File: config.mk
export PLATFORM = asap7
export DESIGN_NAME = segment_scan_mux
export DESIGN_NICKNAME = d
export VERILOG_FILES = /design/src/rtl/segment_scan_mux.sv
export SDC_FILE = /design/constraint.sdc
export NUM_CORES = 1
export LEC_CHECK = 0
export ABC_CLOCK_PERIOD_IN_PS = 320
export BUFFER_PORTS_ARGS = -buffer_cell BUFx4_ASAP7_75t_R
export CAP_MARGIN = 0
export CORE_MARGIN = 3
export CORE_UTILIZATION = 40
export CORNER = TC
export DETAILED_ROUTE_END_ITERATION = 6
export PLACE_DENSITY_LB_ADDON = 0.3
export SETUP_SLACK_MARGIN = 50.0
export SYNTH_ARGS = -nofsm -noshare
export SYNTH_HDL_FRONTEND = slang
export SYNTH_SLANG_ARGS = --single-unit
File: constraint.sdc
# times in ps, capacitances in fF
create_clock -name clk -period 320 [get_ports clk]
set_clock_uncertainty 20 [all_clocks]
set_input_delay 64 -clock clk [delete_from_list [all_inputs] [get_ports clk]]
set_output_delay 64 -clock clk [all_outputs]
set_load 2 [all_outputs]
File: src/rtl/segment_scan_mux.sv
// Time-multiplexed seven-segment digit scanner: snapshots N digit codes and scans them with a
// programmable dwell and blanking gap. Optional macro SEG_LEADING_ZERO_BLANK_EN suppresses leading zeros.
module segment_scan_mux #(
  parameter int NUM_DIGITS = 5,
  parameter int DIGIT_W    = 4,
  parameter int SEL_W      = 3,
  parameter int CLK_DIV    = 50000,
  parameter int BLANK_CYC  = 2,
  parameter int BLANK_CODE = 11
) (
  input  logic                          clk,
  input  logic                          rst_n,
  input  logic [NUM_DIGITS*DIGIT_W-1:0] digits_in,
  input  logic [NUM_DIGITS-1:0]         digit_en,
  input  logic                          load,
  output logic [DIGIT_W-1:0]            out,
  output logic [SEL_W-1:0]              sel,
  output logic [NUM_DIGITS-1:0]         an_n,
  output logic                          frame_done
);

  localparam int CNT_MAX = (CLK_DIV > BLANK_CYC) ? CLK_DIV : BLANK_CYC;
  localparam int CNT_W   = (CNT_MAX > 1) ? $clog2(CNT_MAX) : 1;
  localparam logic [CNT_W-1:0]   SHOW_LAST  = CNT_W'(CLK_DIV - 1);
  localparam logic [CNT_W-1:0]   BLANK_LAST = CNT_W'((BLANK_CYC > 0) ? (BLANK_CYC - 1) : 0);
  localparam logic [SEL_W-1:0]   SEL_LAST   = SEL_W'(NUM_DIGITS - 1);
  localparam logic [DIGIT_W-1:0] BLANK_VAL  = DIGIT_W'(BLANK_CODE);

  typedef enum logic [0:0] {
    ST_SHOW  = 1'b0,
    ST_BLANK = 1'b1
  } state_t;

  state_t                        state_q, state_d;
  logic [CNT_W-1:0]              cnt_q, cnt_d;
  logic [SEL_W-1:0]              sel_q, sel_d;
  logic                          started_q, started_d;
  logic [NUM_DIGITS*DIGIT_W-1:0] snap_dig_q, snap_dig_d;
  logic [NUM_DIGITS-1:0]         snap_en_q, snap_en_d;
  logic [DIGIT_W-1:0]            out_q, out_d;
  logic [NUM_DIGITS-1:0]         an_n_q, an_n_d;
  logic                          frame_done_q, frame_done_d;
  logic                          advance_s;
  logic [NUM_DIGITS-1:0]         en_eff_s;
  logic [DIGIT_W-1:0]            cur_dig_s;
  logic                          cur_en_s;
  logic [NUM_DIGITS-1:0]         one_hot_s;

`ifdef SEG_LEADING_ZERO_BLANK_EN
  // Digit i>0 stays lit only if it or some higher digit is non-zero.
  function automatic logic [NUM_DIGITS-1:0] lz_mask(input logic [NUM_DIGITS*DIGIT_W-1:0] dig);
    logic seen;
    seen    = 1'b0;
    lz_mask = {NUM_DIGITS{1'b0}};
    for (int i = NUM_DIGITS - 1; i >= 1; i--) begin
      seen       = seen | (dig[i*DIGIT_W +: DIGIT_W] != {DIGIT_W{1'b0}});
      lz_mask[i] = seen;
    end
    lz_mask[0] = 1'b1;
  endfunction
`endif

  always_comb begin
    snap_dig_d = snap_dig_q;
    snap_en_d  = snap_en_q;
    if (load) begin
      snap_dig_d = digits_in;
      snap_en_d  = digit_en;
    end else begin
      snap_dig_d = snap_dig_q;
      snap_en_d  = snap_en_q;
    end
  end

  // The first edge after reset only loads the outputs, so digit 0 gets its full dwell.
  always_comb begin
    state_d   = state_q;
    cnt_d     = cnt_q;
    advance_s = 1'b0;
    started_d = 1'b1;
    if (!started_q) begin
      state_d = state_q;
      cnt_d   = cnt_q;
    end else begin
      case (state_q)
        ST_SHOW: begin
          if (cnt_q == SHOW_LAST) begin
            cnt_d = {CNT_W{1'b0}};
            if (BLANK_CYC > 0) begin
              state_d = ST_BLANK;
            end else begin
              state_d   = ST_SHOW;
              advance_s = 1'b1;
            end
          end else begin
            cnt_d = cnt_q + CNT_W'(1);
          end
        end
        ST_BLANK: begin
          if (cnt_q == BLANK_LAST) begin
            cnt_d     = {CNT_W{1'b0}};
            state_d   = ST_SHOW;
            advance_s = 1'b1;
          end else begin
            cnt_d = cnt_q + CNT_W'(1);
          end
        end
        default: begin
          state_d = ST_SHOW;
          cnt_d   = {CNT_W{1'b0}};
        end
      endcase
    end
  end

  always_comb begin
    sel_d        = sel_q;
    frame_done_d = 1'b0;
    if (advance_s) begin
      if (sel_q == SEL_LAST) begin
        sel_d        = {SEL_W{1'b0}};
        frame_done_d = 1'b1;
      end else begin
        sel_d = sel_q + SEL_W'(1);
      end
    end else begin
      sel_d = sel_q;
    end
  end

`ifdef SEG_LEADING_ZERO_BLANK_EN
  assign en_eff_s = snap_en_d & lz_mask(snap_dig_d);
`else
  assign en_eff_s = snap_en_d;
`endif

  // Outputs are derived from next-state values so they line up with the registered sel.
  always_comb begin
    cur_dig_s = {DIGIT_W{1'b0}};
    cur_en_s  = 1'b0;
    for (int i = 0; i < NUM_DIGITS; i++) begin
      cur_dig_s = cur_dig_s | ({DIGIT_W{sel_d == SEL_W'(i)}} & snap_dig_d[i*DIGIT_W +: DIGIT_W]);
      cur_en_s  = cur_en_s | ((sel_d == SEL_W'(i)) & en_eff_s[i]);
    end
    one_hot_s = NUM_DIGITS'(1) << sel_d;
    if ((state_d == ST_SHOW) && cur_en_s) begin
      out_d  = cur_dig_s;
      an_n_d = ~one_hot_s;
    end else begin
      out_d  = BLANK_VAL;
      an_n_d = {NUM_DIGITS{1'b1}};
    end
  end

  always_ff @(posedge clk or negedge rst_n) begin
    if (!rst_n) begin
      state_q      <= ST_SHOW;
      cnt_q        <= {CNT_W{1'b0}};
      sel_q        <= {SEL_W{1'b0}};
      started_q    <= 1'b0;
      snap_dig_q   <= {(NUM_DIGITS*DIGIT_W){1'b0}};
      snap_en_q    <= {NUM_DIGITS{1'b0}};
      out_q        <= BLANK_VAL;
      an_n_q       <= {NUM_DIGITS{1'b1}};
      frame_done_q <= 1'b0;
    end else begin
      state_q      <= state_d;
      cnt_q        <= cnt_d;
      sel_q        <= sel_d;
      started_q    <= started_d;
      snap_dig_q   <= snap_dig_d;
      snap_en_q    <= snap_en_d;
      out_q        <= out_d;
      an_n_q       <= an_n_d;
      frame_done_q <= frame_done_d;
    end
  end

  assign out        = out_q;
  assign sel        = sel_q;
  assign an_n       = an_n_q;
  assign frame_done = frame_done_q;

endmodule

File: asap7_excerpts/config.mk
# From asap7/config.mk (excerpt)
# The design's config.mk overrides what is set with ?=.
export DONT_USE_CELLS          = *x1p*_ASAP7* *xp*_ASAP7*
export DONT_USE_CELLS          += SDF* ICG*
export IO_PLACER_H             ?= M4
export IO_PLACER_V             ?= M5
export PLACE_DENSITY ?= 0.60
export MIN_ROUTING_LAYER       ?= M2
export MIN_CLK_ROUTING_LAYER   ?= M4
export MAX_ROUTING_LAYER       ?= M7
File: asap7_excerpts/tech.lef
# From asap7/lef/asap7_tech_1x_201209.lef (excerpt)
LAYER M1
  TYPE ROUTING ;
  DIRECTION VERTICAL ;
  PITCH 0.036 ;
  WIDTH 0.018 ;
END M1
LAYER M2
  TYPE ROUTING ;
  DIRECTION HORIZONTAL ;
  WIDTH 0.018 ;
  PITCH 0.045 0.036 ;
END M2
LAYER M3
  TYPE ROUTING ;
  DIRECTION VERTICAL ;
  PITCH 0.036 ;
  WIDTH 0.018 ;
END M3
LAYER M4
  TYPE ROUTING ;
  DIRECTION HORIZONTAL ;
  PITCH 0.048 ;
  WIDTH 0.024 ;
END M4
LAYER M5
  TYPE ROUTING ;
  DIRECTION VERTICAL ;
  PITCH 0.048 ;
  WIDTH 0.024 ;
END M5
LAYER M6
  TYPE ROUTING ;
  DIRECTION HORIZONTAL ;
  PITCH 0.064 ;
  WIDTH 0.032 ;
END M6
LAYER M7
  TYPE ROUTING ;
  DIRECTION VERTICAL ;
  PITCH 0.064 ;
  WIDTH 0.032 ;
  TYPE ROUTING ;
  DIRECTION VERTICAL ;
END M7
# From asap7/lef/asap7sc7p5t_28_R_1x_220121a.lef (excerpt)
SITE asap7sc7p5t
  CLASS CORE ;
  SIZE 0.054 BY 0.270 ;
END asap7sc7p5t
File: asap7_excerpts/setRC.tcl
# From asap7/setRC.tcl (excerpt)
# Resistance in kohm and capacitance in fF, per um of wire. Final timing uses extracted values instead.
set_layer_rc -layer M2 -resistance 4.62311E-02 -capacitance 1.84542E-01
set_layer_rc -layer M3 -resistance 3.63251E-02 -capacitance 1.53955E-01
set_layer_rc -layer M4 -resistance 2.03083E-02 -capacitance 1.89434E-01
set_layer_rc -layer M5 -resistance 1.93005E-02 -capacitance 1.71593E-01
set_layer_rc -layer M6 -resistance 1.18619E-02 -capacitance 1.76146E-01
set_layer_rc -layer M7 -resistance 1.25311E-02 -capacitance 1.47030E-01
set_wire_rc -signal -resistance 3.23151E-02 -capacitance 1.73323E-01
set_wire_rc -clock -resistance 5.13971E-02 -capacitance 1.44549E-01
File: asap7_excerpts/cells.lib
/* An excerpt, not the whole library; the values are those that the flow read. It holds, for a
   selection of cell families, the type with the most total area after synthesis of run 1. It also
   covers part of the worst setup path after synthesis of run 1. Delay tables are given for some
   arcs of that path, cut to the rows and columns near its slews and loads. The other tables are
   samples, cut to their first index points. Units and nominal conditions, the same in each file,
   are given once. Everything else is left out. */
/* asap7/lib/NLDM/asap7sc7p5t_OA_RVT_TT_nldm_211120.lib.gz */
library (asap7sc7p5t_OA_RVT_TT_nldm_211120) {
  delay_model : table_lookup;
  capacitive_load_unit (1,ff);
  leakage_power_unit : "1pW";
  time_unit : "1ps";
  voltage_unit : "1V";
  nom_temperature : 25;
  nom_voltage : 0.7;
  operating_conditions (PVT_0P7V_25C) {
    process : 1;
    temperature : 25;
    voltage : 0.7;
  }
  lu_table_template (delay_template_7x7_x1) {
    variable_1 : input_net_transition;
    variable_2 : total_output_net_capacitance;
  }
  power_lut_template (power_template_7x7_x1) {
    variable_1 : input_transition_time;
    variable_2 : total_output_net_capacitance;
  }
  cell (OA21x2_ASAP7_75t_R) {
    area : 0.10206;
    leakage_power () {
      value : 177.822;
    }
    pin (Y) {
      direction : output;
      function : "(A1 * B) + (A2 * B)";
      max_capacitance : 92.16;
      internal_power () {
        related_pin : "B";
        when : "(!A1 * A2)";
        rise_power (power_template_7x7_x1) {
          index_1 ("5, 10");
          index_2 ("1.44, 2.88, 5.76");
          values ( \
            "0.171632, 0.179926, 0.188341", \
            "0.167973, 0.176017, 0.184647" \
          );
        }
      }
    }
    pin (A1) {
      direction : input;
      capacitance : 0.554684;
    }
    pin (A2) {
      direction : input;
      capacitance : 0.584891;
    }
    pin (B) {
      direction : input;
      capacitance : 0.572654;
    }
  }
  cell (OAI21x1_ASAP7_75t_R) {
    area : 0.11664;
    pin (Y) {
      direction : output;
      function : "(!A1 * !A2) + (!B)";
      max_capacitance : 46.08;
      timing () {
        related_pin : "A2";
        timing_sense : negative_unate;
        timing_type : combinational;
        cell_rise (delay_template_7x7_x1) {
          index_1 ("20, 40");
          index_2 ("0.72, 1.44");
          values ( \
            "14.1583, 17.2087", \
            "17.7709, 21.4119" \
          );
        }
      }
    }
    pin (A1) {
      direction : input;
      capacitance : 1.1124;
    }
    pin (A2) {
      direction : input;
      capacitance : 0.952497;
    }
    pin (B) {
      direction : input;
      capacitance : 1.25069;
    }
  }
}
/* asap7/lib/NLDM/asap7sc7p5t_SEQ_RVT_TT_nldm_220123.lib */
library (asap7sc7p5t_SEQ_RVT_TT_nldm_220123) {
  lu_table_template (delay_template_7x7) {
    variable_1 : input_net_transition;
    variable_2 : total_output_net_capacitance;
  }
  power_lut_template (passive_power_template_7x1) {
    variable_1 : input_transition_time;
  }
  cell (DFFASRHQNx1_ASAP7_75t_R) {
    area : 0.37908;
    leakage_power () {
      value : 288.555;
    }
    pin (QN) {
      direction : output;
      function : "IQN";
      max_capacitance : 46.08;
      timing () {
        related_pin : "CLK";
        timing_sense : non_unate;
        timing_type : rising_edge;
        cell_fall (delay_template_7x7) {
          index_1 ("5, 10, 20");
          index_2 ("1.44, 2.88, 5.76");
          values ( \
            "58.133, 67.2161, 80.6453", \
            "59.8579, 68.9454, 82.3745", \
            "63.2169, 72.3062, 85.7377" \
          );
        }
      }
    }
    pin (CLK) {
      direction : input;
      capacitance : 0.462899;
      internal_power () {
        when : "(!D * !RESETN * !SETN * !QN)";
        rise_power (passive_power_template_7x1) {
          index_1 ("5, 10");
          values ( \
            "0.267014, 0.264108" \
          );
        }
      }
    }
    pin (D) {
      direction : input;
      capacitance : 0.561679;
    }
    pin (RESETN) {
      direction : input;
      capacitance : 0.73979;
    }
    pin (SETN) {
      direction : input;
      capacitance : 1.07945;
    }
    ff (IQN,IQNN) {
      clear : "!SETN";
      clocked_on : "CLK";
      next_state : "!D";
      preset : "!RESETN";
    }
  }
}
/* asap7/lib/NLDM/asap7sc7p5t_SIMPLE_RVT_TT_nldm_211120.lib.gz */
library (asap7sc7p5t_SIMPLE_RVT_TT_nldm_211120) {
  lu_table_template (delay_template_7x7_x1) {
    variable_1 : input_net_transition;
    variable_2 : total_output_net_capacitance;
  }
  cell (AND3x1_ASAP7_75t_R) {
    area : 0.08748;
    leakage_power () {
      value : 100.76;
    }
    pin (Y) {
      direction : output;
      function : "(A * B * C)";
      max_capacitance : 46.08;
      timing () {
        related_pin : "C";
        timing_sense : positive_unate;
        timing_type : combinational;
        cell_rise (delay_template_7x7_x1) {
          index_1 ("10, 20, 40");
          index_2 ("0.72, 1.44, 2.88");
          values ( \
            "24.2844, 28.0267, 34.4878", \
            "26.0358, 29.7683, 36.2138", \
            "28.9377, 32.7618, 39.3041" \
          );
        }
      }
    }
    pin (A) {
      direction : input;
      capacitance : 0.589755;
    }
    pin (B) {
      direction : input;
      capacitance : 0.553015;
    }
    pin (C) {
      direction : input;
      capacitance : 0.55229;
    }
  }
  cell (NAND2x1_ASAP7_75t_R) {
    area : 0.08748;
    leakage_power () {
      value : 91.2355;
    }
    pin (Y) {
      direction : output;
      function : "(!A) + (!B)";
      max_capacitance : 46.08;
    }
    pin (A) {
      direction : input;
      capacitance : 0.990183;
    }
    pin (B) {
      direction : input;
      capacitance : 0.990331;
    }
  }
  cell (OR3x1_ASAP7_75t_R) {
    area : 0.08748;
    leakage_power () {
      value : 98.7865;
    }
    pin (Y) {
      direction : output;
      function : "(A) + (B) + (C)";
      max_capacitance : 46.08;
      timing () {
        related_pin : "B";
        timing_sense : positive_unate;
        timing_type : combinational;
        cell_fall (delay_template_7x7_x1) {
          index_1 ("20, 40");
          index_2 ("1.44, 2.88, 5.76");
          values ( \
            "34.5532, 40.4876, 50.7821", \
            "39.0772, 45.0603, 55.3883" \
          );
        }
      }
    }
    pin (A) {
      direction : input;
      capacitance : 0.591509;
    }
    pin (B) {
      direction : input;
      capacitance : 0.553062;
    }
    pin (C) {
      direction : input;
      capacitance : 0.553348;
    }
  }
}
# Cells and area after synthesis of run 1, for the excerpt's cell types
# synth_cell_usage
cell_type	count	area_um2
DFFASRHQNx1	56	21.228
OA21x2	28	2.858
NAND2x1	30	2.624
AND3x1	18	1.575
OR3x1	15	1.312
OAI21x1	7	0.816
other types (27)	119	11.970
total	273	42.384

# Worst setup path after synthesis of run 1, arc by arc
# OpenSTA, ideal clock, no wires.
# synth_path_start
path_kind	register to register
launch_clk_at_ps	0.0
# synth_arcs
cell_type	pins	edges	in_slew_ps	load_fF	cell_delay_ps	t_out_ps
DFFASRHQNx1	CLK -> QN	rise -> fall	0.0	4.22	71.7	71.7
OR5x1	C -> Y	fall -> fall	46.7	2.77	62.4	134.2
OR3x1	B -> Y	fall -> fall	31.1	2.05	39.6	173.7
OR2x2	B -> Y	fall -> fall	21.3	3.01	31.4	205.1
OR3x1	C -> Y	fall -> fall	16.9	2.51	38.5	243.6
OR3x1	C -> Y	fall -> fall	24.2	3.42	43.4	287.0
OAI21x1	A2 -> Y	fall -> rise	29.9	0.55	15.2	302.2
AND3x1	C -> Y	rise -> rise	16.8	0.56	24.6	326.8
# synth_path_end
arrival_ps	326.8
required_ps	278.7
slack_ps	-48.2

==> flow_summary.yaml, run 1 <==
status:
  status: "finished, violations left"
  violations: "setup timing"
clock_network:
  cts_tree: "built"
  root_buffer: "BUFx2"
  clk_pin_slew_ps: 52
  clockBufferDepth: 2
  clock-sinks: 56
  clock_latency_ps: 59
  h-tree-depth: 2
  numCtsBuffers: 5
timing:
  slew_viol_final: 0
  worst_pin_slew_ps: 153
  whs_ps: 4.30
  fmax_mhz: 2860
  rsz0062_at_grt: "yes"
  setup_ws_ps: -29.7
  min_period_ps: 350
  fin_crit_sh_pct: 109
  max_slew_margin_pct: 52.3
  finalHoldViolCount: 0
  setup_violations: 15
die:
  io_pins: 41
  fp.coreArea_um2: 102
  die_y_um: 16.3
  initial_core_util_pct: 41.4
  die_w_um: 16.3
  rows: 37
  die_area_um2: 265
detailed_routing:
  wl_um: 946
  wl_per_cell_um: 1.83
  dr_total_vias: 3220
  first_pass_iters: 2
  drt-initial-drc-count: 59
  drtAntennaViolNets: 0
  drc_errors: 0
  via_per_inst: 6.22
grt:
  grt_max_degree: 57
  grt_usage_pct: 4.37
  grt.overflow.total: 0
  grt_pass1_vias: 3072
  grt_pass1_wl_mm: 1.53
worst_setup_path:
  cp_max_fo: 3
  criticalPathCategory: "register to register"
  r2r_cells: 8
  crit_path_end: "cnt_q[15]$_DFFE_PN0P_"
  crit_path_start: "cnt_q[6]$_DFFE_PN0P_"
  rr_endpoint: "cnt_q[15]$_DFFE_PN0P_"
  startpoint_type: "register"
  arrival_ps: 373
  r2r_start: "cnt_q[6]$_DFFE_PN0P_"
  cp-end-kind: "register"
  timing.reg2reg.setup_slack_ps: -30
  critPathRequiredTime_ps: 343
synth:
  synth-seq-cells: 56
  ys_seq_area_share_pct: 50.1
  syn_area_um2: 42.4
  yosysWarnings: 1
  avgSynthCellArea_um2: 0.155
  synth_area_leaders: "DFFASRHQNx1 50%, OA21x2 6.7%, NAND2x1 6.2%"
  synth_area_leader_cell: "DFFASRHQNx1"
  syn_inst: 273
  synth_top_area_share_pct: 50.1
  yosysUniqueCellTypes: 33
power_and_ir_drop:
  ir_drop_mv: 2.61
  leakage_nw: 52.8
  power_density_nw_per_um2: 8260
final_layout:
  finalNetCount: 471
  mostFrequentLayoutCells: "67 x BUFx3, 57 x TIEHIx1, 56 x DFFASRHQNx1"
  n_antenna_cell: 0
  fill_cells: 559
  final_common_cell: "BUFx3"
  area_delta_synth_final_pct: 39.1
  design_area_um2: 58.9
  drive_above_1_share_pct: 45.0
place:
  port_buffers: 40
  hpwlAfterDp_um: 734
  placed_area_um2: 55.3
  gp_congestion: 0.547
flow_run:
  cap_violations: 0
hold_path:
  holdCritStartpoint: "digits_in[11]"
  min_path_type: "input port to register"
==> layer usage <==
layer | global-route usage [%] | up-vias | routed length [µm] | share of wire (%)
M7 | 0 | - | 0 | 0
M5 | 1.69 | 0 | 50 | 5.3
M1 | - | 1233 | - | -
M6 | 0 | 0 | 0 | 0
M4 | 1.15 | 29 | 59 | 6.2
M3 | 9.35 | 144 | 491 | 52
M2 | 8.92 | 1814 | 344 | 36
==> cells in the mapped netlist <==
library cell / instances
AND4x1: 5
NOR2x1: 4
DFFASRHQNx1: 56
OA21x2: 28
OR3x1: 15
AO21x2: 1
NAND3x1: 3
AO31x2: 1
OAI22x1: 1
AND3x1: 18
INVx1: 20
BUFx2: 9
AO32x1: 7
INVx2: 1
AO221x1: 1
AOI211x1: 1
OR2x2: 7
OA211x2: 4
OR4x1: 6
AOI221x1: 1
NAND2x1: 30
BUFx6f: 2
AO21x1: 7
OAI21x1: 7
OA31x2: 2
XNOR2x2: 3
AOI21x1: 4
AO22x1: 4
BUFx3: 2
OR5x1: 2
AND2x2: 13
TIEHIx1: 1
XOR2x2: 7
==> final cells by class <==
type                    count  area, µm²  area share (%)
flip-flops and latches     56       21.2            36.0
multi-input cells         183       19.6            33.3
repair buffers            119       11.8            19.9
tie cells                  57       2.49            4.23
well taps                  74       2.16            3.66
inverters                  21      0.977            1.66
clock buffers               6      0.569           0.965
clock inverters             2      0.160           0.272
==> worst max-delay path, cell delays in order (launching register included) <==
cell and delay [ps]:
DFFASRHQNx1 72, BUFx3 25, OR5x1 43, OR3x1 39, OR2x2 28, OR3x1 30
OR3x1 37, OAI21x1 14, AND3x1 25
==> worst min-delay path by stage <==
stage / to / cells past startpoint
5_1_grt: snap_dig_q[11]$_DFF_PN0_ / 2
3_3_place_gp: snap_dig_q[0]$_DFF_PN0_ / 2
3_5_place_dp: snap_dig_q[3]$_DFF_PN0_ / 2
6_report: snap_dig_q[11]$_DFF_PN0_ / 2
4_1_cts: snap_dig_q[18]$_DFF_PN0_ / 1
2_1_floorplan: an_n[0]$_DFF_PN1_ / 0
==> through the flow <==
step / util [%] / cells / total power, mW / TNS (ps) / setup WS [ps]
finish: 57.5 / 518 / 0.487 / -337 / -29.7
global route: 57.5 / 518 / 0.504 / -476 / -37.8
CTS: 56.8 / 512 / 0.484 / -285 / -29.4
detailed placement: 53.9 / 488 / 0.380 / -287 / -29.2
global placement: 53.9 / 488 / 0.378 / -243 / -26.7
floorplan: - / 329 / 0.310 / -369 / -45.3
==> power by group <==
| group | internal (mW) | switching (mW) | leakage (nW) |
|---|---|---|---|
| combinational | 0.103 | 0.0793 | 42.2 |
| clock | 0.0321 | 0.0649 | 0.827 |
| sequential | 0.192 | 0.0164 | 9.78 |
| total | 0.327 | 0.161 | 52.8 |
==> what timing repair did <==
| action | in CTS | in global routing |
|---|---|---|
| hold buffers | 0 | 1 |
| cloned | 1 | 0 |
| gates resized for setup | 17 | 4 |
| pin swaps | 27 | 8 |
| endpoints found under the hold margin | 0 | 2 |
| setup buffers | 15 | 5 |
| endpoints found under the setup margin | 30 | 30 |
==> sequential cells by signal, summed over array words and instances (netlist names) <==
signal      flops
snap_dig_q     20
cnt_q          16
an_n            5
snap_en_q       5
out             4
sel             3
frame_done      1
started_q       1
state_q         1
==> kinds of logic after synthesis <==
logic type / share of synthesized area, %
compound gates: 18.9
buf+inv: 4.85
flops: 50.1
xor+xnor: 3.78
simple gates: 22.3
other cells: 0.103
Note: power is estimated with default switching activity, not from simulation.
==> inputs of run 2 (changes only) <==
--- a/config.mk
+++ b/config.mk
@@ -5,6 +5,7 @@
 export SDC_FILE = /design/constraint.sdc
 export NUM_CORES = 1
 export LEC_CHECK = 0
+export ABC_AREA = 1
 export ABC_CLOCK_PERIOD_IN_PS = 320
 export BUFFER_PORTS_ARGS = -buffer_cell BUFx4_ASAP7_75t_R
 export CAP_MARGIN = 0
==> flow_summary.yaml, run 2 <==
status:
  status: "finished, violations left"
  violations: "setup timing"
synth:
  yosysUniqueCellTypes: 30
  synth_area_leaders: "DFFASRHQNx1 43%, NAND2x1 11%, NOR2x1 8.9%"
  synth-seq-cells: 56
  syn_inst: 347
  syn_area_um2: 49.1
  synth_most_common_cell: "NAND2x1"
  avgSynthCellArea_um2: 0.142
  synthFlopType: "DFFASRHQNx1"
  synth_common_cells: "61 x NAND2x1, 56 x DFFASRHQNx1, 50 x NOR2x1, 42 x INVx1, 26 x AO21x1"
  ys_seq_area_share_pct: 43.2
  synth_area_leader_cell: "DFFASRHQNx1"
  async_flop_share_pct: 100
  synth_top_area_share_pct: 43.2
  yosysWarnings: 1
detailed_routing:
  wl_per_cell_um: 1.67
  drt-initial-drc-count: 48
  first_pass_iters: 4
  drtAntennaViolNets: 0
  via_per_inst: 5.57
  wl_mm: 1.04
  dr_total_vias: 3473
  drc_errors: 0
final_layout:
  area_delta_synth_final_pct: 41.7
  reg_top3: "snap_dig_q: 20 flops, cnt_q: 16 flops"
  fill_cells: 598
  regMostFlops: "snap_dig_q"
  drive_above_1_share_pct: 39.5
  final_common_cell: "BUFx3"
  fin_cells: 624
  finalNetCount: 571
  regArea_um2: 21.2
  largest_register_ffs: 20
  n_antenna_cell: 0
  multi_input_area_um2: 26.4
  design_area_um2: 69.6
  mostFrequentLayoutCells: "87 x BUFx3, 59 x NAND2x1, 57 x TIEHIx1"
die:
  rows: 40
  die_area_um2: 292
  initial_core_util_pct: 41.3
  io_pins: 41
  fp.coreArea_um2: 119
  die_y_um: 17.1
  die_w_um: 17.1
timing:
  fin_crit_sh_pct: 118
  finalHoldViolCount: 0
  setup_tns_ps: -575
  slew_viol_final: 0
  setup_ws_ps: -59.2
  fmax_mhz: 2640
  rsz0062_at_grt: "yes"
  setup_violations: 14
  max_slew_margin_pct: 67.8
  worst_pin_slew_ps: 103
  min_period_ps: 379
worst_setup_path:
  cp_max_fo: 8
  crit_path_top_delay_cell: "DFFASRHQNx1"
  cp-end-kind: "register"
  critPathRequiredTime_ps: 341
  arrival_ps: 401
  criticalPathCategory: "register to register"
  startpoint_type: "register"
  cp_cell_sequence: "BUFx3, NAND2x2, NOR2x1, NAND2x2, NOR3x2, NAND2x2, NOR2x1, AOI21x1, BUFx3, AND2x4, NAND2x1, NAND2x1, NOR2x1, NAND2x1"
  slowest_delay_ps: 70
clock_network:
  cts_tree: "built"
  clk_pin_slew_ps: 31
  clock_latency_ps: 60
  clockBufferDepth: 2
  h-tree-depth: 2
  clock-sinks: 56
  root_buffer: "BUFx4"
  numCtsBuffers: 5
grt:
  grt_pass1_vias: 3448
  grt.overflow.total: 0
  grt_max_degree: 38
  grt_pass1_wl_mm: 1.67
  grt_usage_pct: 4.41
place:
  pre_cts_ws_ps: -60.7
  gp_congestion: 0.537
  port_buffers: 40
  placed_area_um2: 63.9
  dp_cells: 585
  hpwlAfterDp_um: 825
power_and_ir_drop:
  power_density_nw_per_um2: 8020
  ir_drop_mv: 4.20
  leakage_nw: 63.6
hold_path:
  min_path_type: "input port to asynchronous set/reset pin"
flow_run:
  cap_violations: 0
## run 2: cell count changes after synthesis, moves of 6 or more
cell / previous run / this run
AO32x1: 7 / 1
AO21x1: 7 / 26
NAND3x1: 3 / 18
INVx1: 20 / 42
OR2x2: 7 / 1
NAND2x2: 0 / 13
OA21x2: 28 / 7
OR3x1: 15 / 1
NOR2x1: 4 / 50
NAND2x1: 30 / 61
## run 2: cells by family (layout without fill, tap and decap cells)
family	count (synthesis)	after routing	synth area share (%)
xor gates and xnor gates	8	8	2.61
buffers and inverters	53	194	5.78
and+or+nand+nor	181	181	38.7
DFF	56	56	43.2
AOI/OAI and AO/OA	48	48	9.64
other	1	57	0.0890
## run 2: final timing paths
check,start,end,slack (ps),cells after the start
max in group asynchronous,rst_n,snap_dig_q[11]$_DFF_PN0_,176,3
worst min-delay path,rst_n,sel[2]$_DFF_PN0_,9,2
worst max register to register,cnt_q[7]$_DFFE_PN0P_,out[3]$_DFF_PN1_,-59,14
worst min register to register,snap_en_q[3]$_DFF_PN0_,snap_en_q[3]$_DFF_PN0_,51,2
worst max-delay path,cnt_q[7]$_DFFE_PN0P_,out[3]$_DFF_PN1_,-59,14
min in group clk,digits_in[5],snap_dig_q[5]$_DFF_PN0_,11,2
## run 2: report_power, final
part	internal [mW]	switching [mW]
combinational	0.115	0.126
sequential	0.186	0.0178
clock	0.0471	0.0667
total	0.348	0.210
## run 2: repair_timing
item	CTS	global route
resized for setup	29	8
pin swaps	33	23
hold buffers	1	0
setup buffers	20	10
endpoints found under the hold margin	22	0
setup endpoints to repair	29	30
## run 2: routing by layer
| layer | GRT usage (%) | vias up | wire length [µm] |
|---|---|---|---|
| M5 | 1.86 | 0 | 57 |
| M3 | 9.05 | 147 | 521 |
| M6 | 0 | 0 | 0 |
| M1 | - | 1419 | - |
| M4 | 1.15 | 30 | 89 |
| M2 | 9.30 | 1877 | 372 |
| M7 | 0 | - | 0 |
## run 2: final cells by class
cell class | count | share of cell area, %
clock buffer | 7 | 1.13
multi-input combinational | 237 | 37.9
inverter | 44 | 3.06
tap | 80 | 3.35
clock inverter | 1 | 0.461
timing repair buffer | 142 | 20.0
tie | 57 | 3.58
sequential | 56 | 30.5
## run 2: worst max-delay path, delay by kind of cell, from the launching register on
| family | cells | cell delay, ps |
|---|---|---|
| compound gates | 1 | 35 |
| simple gates | 11 | 174 |
| flops | 1 | 70 |
| buf+inv | 2 | 57 |
## run 2: metrics by stage
step | hold WS, ps | power [mW] | utilization [%]
global route | 6.81 | 0.579 | 58.5
detailed placement | 51.6 | 0.426 | 53.7
finish | 8.73 | 0.558 | 58.5
floorplan | 17.3 | 0.360 | -
global placement | 51.3 | 0.424 | 53.7
CTS | 9.36 | 0.558 | 57.4
==> inputs of run 3 (changes only) <==
--- a/config.mk
+++ b/config.mk
@@ -14,7 +14,7 @@
 export CORNER = TC
 export DETAILED_ROUTE_END_ITERATION = 6
 export PLACE_DENSITY_LB_ADDON = 0.3
-export SETUP_SLACK_MARGIN = 50.0
+export SETUP_SLACK_MARGIN = 5.0
 export SYNTH_ARGS = -nofsm -noshare
 export SYNTH_HDL_FRONTEND = slang
 export SYNTH_SLANG_ARGS = --single-unit
==> flow_summary.yaml, run 3 (synthesis gave the netlist of run 2 again) <==
timing:
  min_period_ps: 374
  setup_tns_ps: -470
  rsz0062_at_grt: "yes"
  fin_crit_sh_pct: 117
  setup_ws_ps: -53.6
  fmax_mhz: 2680
  worst_pin_slew_ps: 127
  slew_viol_final: 0
  finalHoldViolCount: 0
  max_slew_margin_pct: 60.4
  setup_violations: 9
die:
  fp.coreArea_um2: 119
  rows: 40
  die_w_um: 17.1
  initial_core_util_pct: 41.3
  die_y_um: 17.1
  die_area_um2: 292
  io_pins: 41
final_layout:
  n_antenna_cell: 0
  regArea_um2: 21.2
  multi_input_area_um2: 25.9
  fill_cells: 609
  largest_register_ffs: 20
  finalNetCount: 556
  area_delta_synth_final_pct: 36.8
  drive_above_1_share_pct: 36.9
  final_common_cell: "BUFx3"
  regMostFlops: "snap_dig_q"
  reg_top3: "snap_dig_q: 20 flops, cnt_q: 16 flops"
  fin_util_pct: 56.5
  mostFrequentLayoutCells: "78 x BUFx3, 60 x NAND2x1, 57 x TIEHIx1"
power_and_ir_drop:
  ir_drop_mv: 4.22
  leakage_nw: 57.6
  power_density_nw_per_um2: 8320
worst_setup_path:
  cp_max_fo: 6
  crit_buf_inv: 2
  startpoint_type: "register"
  arrival_ps: 395
  criticalPathCategory: "register to register"
  critPathRequiredTime_ps: 341
  cp_cell_sequence: "NAND2x1, NOR2x1, NAND2x2, NOR3x2, NAND3x1, AOI21x1, BUFx6f, NOR2x1, BUFx6f, NAND2x1, NAND3x1, NOR2x1, NAND2x1"
  cpLargestDelayFamily: "simple AND/OR/NAND/NOR gates"
  crit_path_top_delay_cell: "DFFASRHQNx1"
  slowest_delay_ps: 74
  cp-end-kind: "register"
detailed_routing:
  via_per_inst: 5.56
  wl_um: 976
  drtAntennaViolNets: 0
  first_pass_iters: 4
  drt-initial-drc-count: 51
  dr_total_vias: 3386
  wl_per_cell_um: 1.60
  drc_errors: 0
clock_network:
  clock_latency_ps: 61
  h-tree-depth: 2
  clock-sinks: 56
  numCtsBuffers: 5
  clockBufferDepth: 2
  root_buffer: "BUFx4"
  clk_pin_slew_ps: 30
  cts_tree: "built"
grt:
  grt_usage_pct: 4.16
  grt.overflow.total: 0
  grt_pass1_vias: 3339
  grt_max_degree: 41
  grt_pass1_wl_mm: 1.58
flow_run:
  cap_violations: 0
status:
  violations: "setup timing"
  status: "finished, violations left"
place:
  port_buffers: 40
  gp_congestion: 0.538
  hpwlAfterDp_um: 807
hold_path:
  min_path_type: "input port to asynchronous set/reset pin"
run 3: power breakdown:
| part | switching [mW] | total [mW] | internal, mW |
|---|---|---|---|
| Sequential | 0.0176 | 0.204 | 0.186 |
| Clock | 0.0666 | 0.114 | 0.0471 |
| Combinational | 0.125 | 0.242 | 0.117 |
| Total | 0.209 | 0.559 | 0.350 |
run 3: repair_timing:
| item | in CTS | in global routing |
|---|---|---|
| gates resized for setup | 12 | 3 |
| hold buffers | 0 | 1 |
| pin swaps | 17 | 9 |
| gates cloned | 0 | 0 |
| endpoints found under the setup margin | 16 | 14 |
| hold endpoints to repair | 0 | 9 |
| setup buffers | 10 | 3 |
run 3: metrics by stage:
step / area (µm²) / hold slack [ps] / worst slack (ps) / cells / power (mW)
CTS: 66.7 / 0.270 / -56.7 / 605 / 0.557
global route: 67.2 / 6.61 / -69.7 / 609 / 0.580
floorplan: 51.7 / 17.3 / -56.0 / 403 / 0.358
global placement: 64.0 / 51.6 / -55.4 / 588 / 0.424
detailed placement: 64.0 / 51.7 / -59.1 / 588 / 0.426
finish: 67.2 / 7.91 / -53.6 / 609 / 0.559
run 3: worst reg2reg max path, stage by stage (launching register included):
cell	delay, ps
DFFASRHQNx1	74
NAND2x1	27
NOR2x1	20
NAND2x2	24
NOR3x2	25
NAND3x1	22
AOI21x1	21
BUFx6f	25
NOR2x1	13
BUFx6f	22
NAND2x1	13
NAND3x1	20
NOR2x1	16
NAND2x1	12
run 3: path summary, 6_finish.rpt:
| check | from | end | slack (ps) | cells past startpoint |
|---|---|---|---|---|
| setup / recovery | cnt_q[6]$_DFFE_PN0P_ | out[3]$_DFF_PN1_ | -54 | 13 |
| hold / removal | rst_n | cnt_q[7]$_DFFE_PN0P_ | 8 | 2 |
| setup reg to reg | cnt_q[6]$_DFFE_PN0P_ | out[3]$_DFF_PN1_ | -54 | 13 |
| hold reg to reg | snap_dig_q[9]$_DFF_PN0_ | snap_dig_q[9]$_DFF_PN0_ | 51 | 2 |
| max in group asynchronous | rst_n | state_q$_DFF_PN0_ | 195 | 3 |
| min in group clk | digits_in[19] | snap_dig_q[19]$_DFF_PN0_ | 9 | 2 |
run 3: final cells by class:
class / instances / area share, %
clock inverters: 1 / 0.477
well taps: 80 / 3.47
repair buffers: 127 / 18.1
multi-input cells: 237 / 38.5
clock buffers: 7 / 1.17
flip-flops and latches: 56 / 31.6
inverters: 44 / 3.04
tie cells: 57 / 3.71
run 3: per-layer routing:
layer | vias to the layer above | GRT usage (%) | wire length [µm] | part of all wire (%)
M7 | - | 0 | 0 | 0
M6 | 0 | 0 | 0 | 0
M5 | 0 | 1.99 | 59 | 6.0
M4 | 29 | 0.961 | 53 | 5.4
M3 | 127 | 8.82 | 501 | 51
M2 | 1841 | 8.36 | 362 | 37
M1 | 1389 | - | - | -
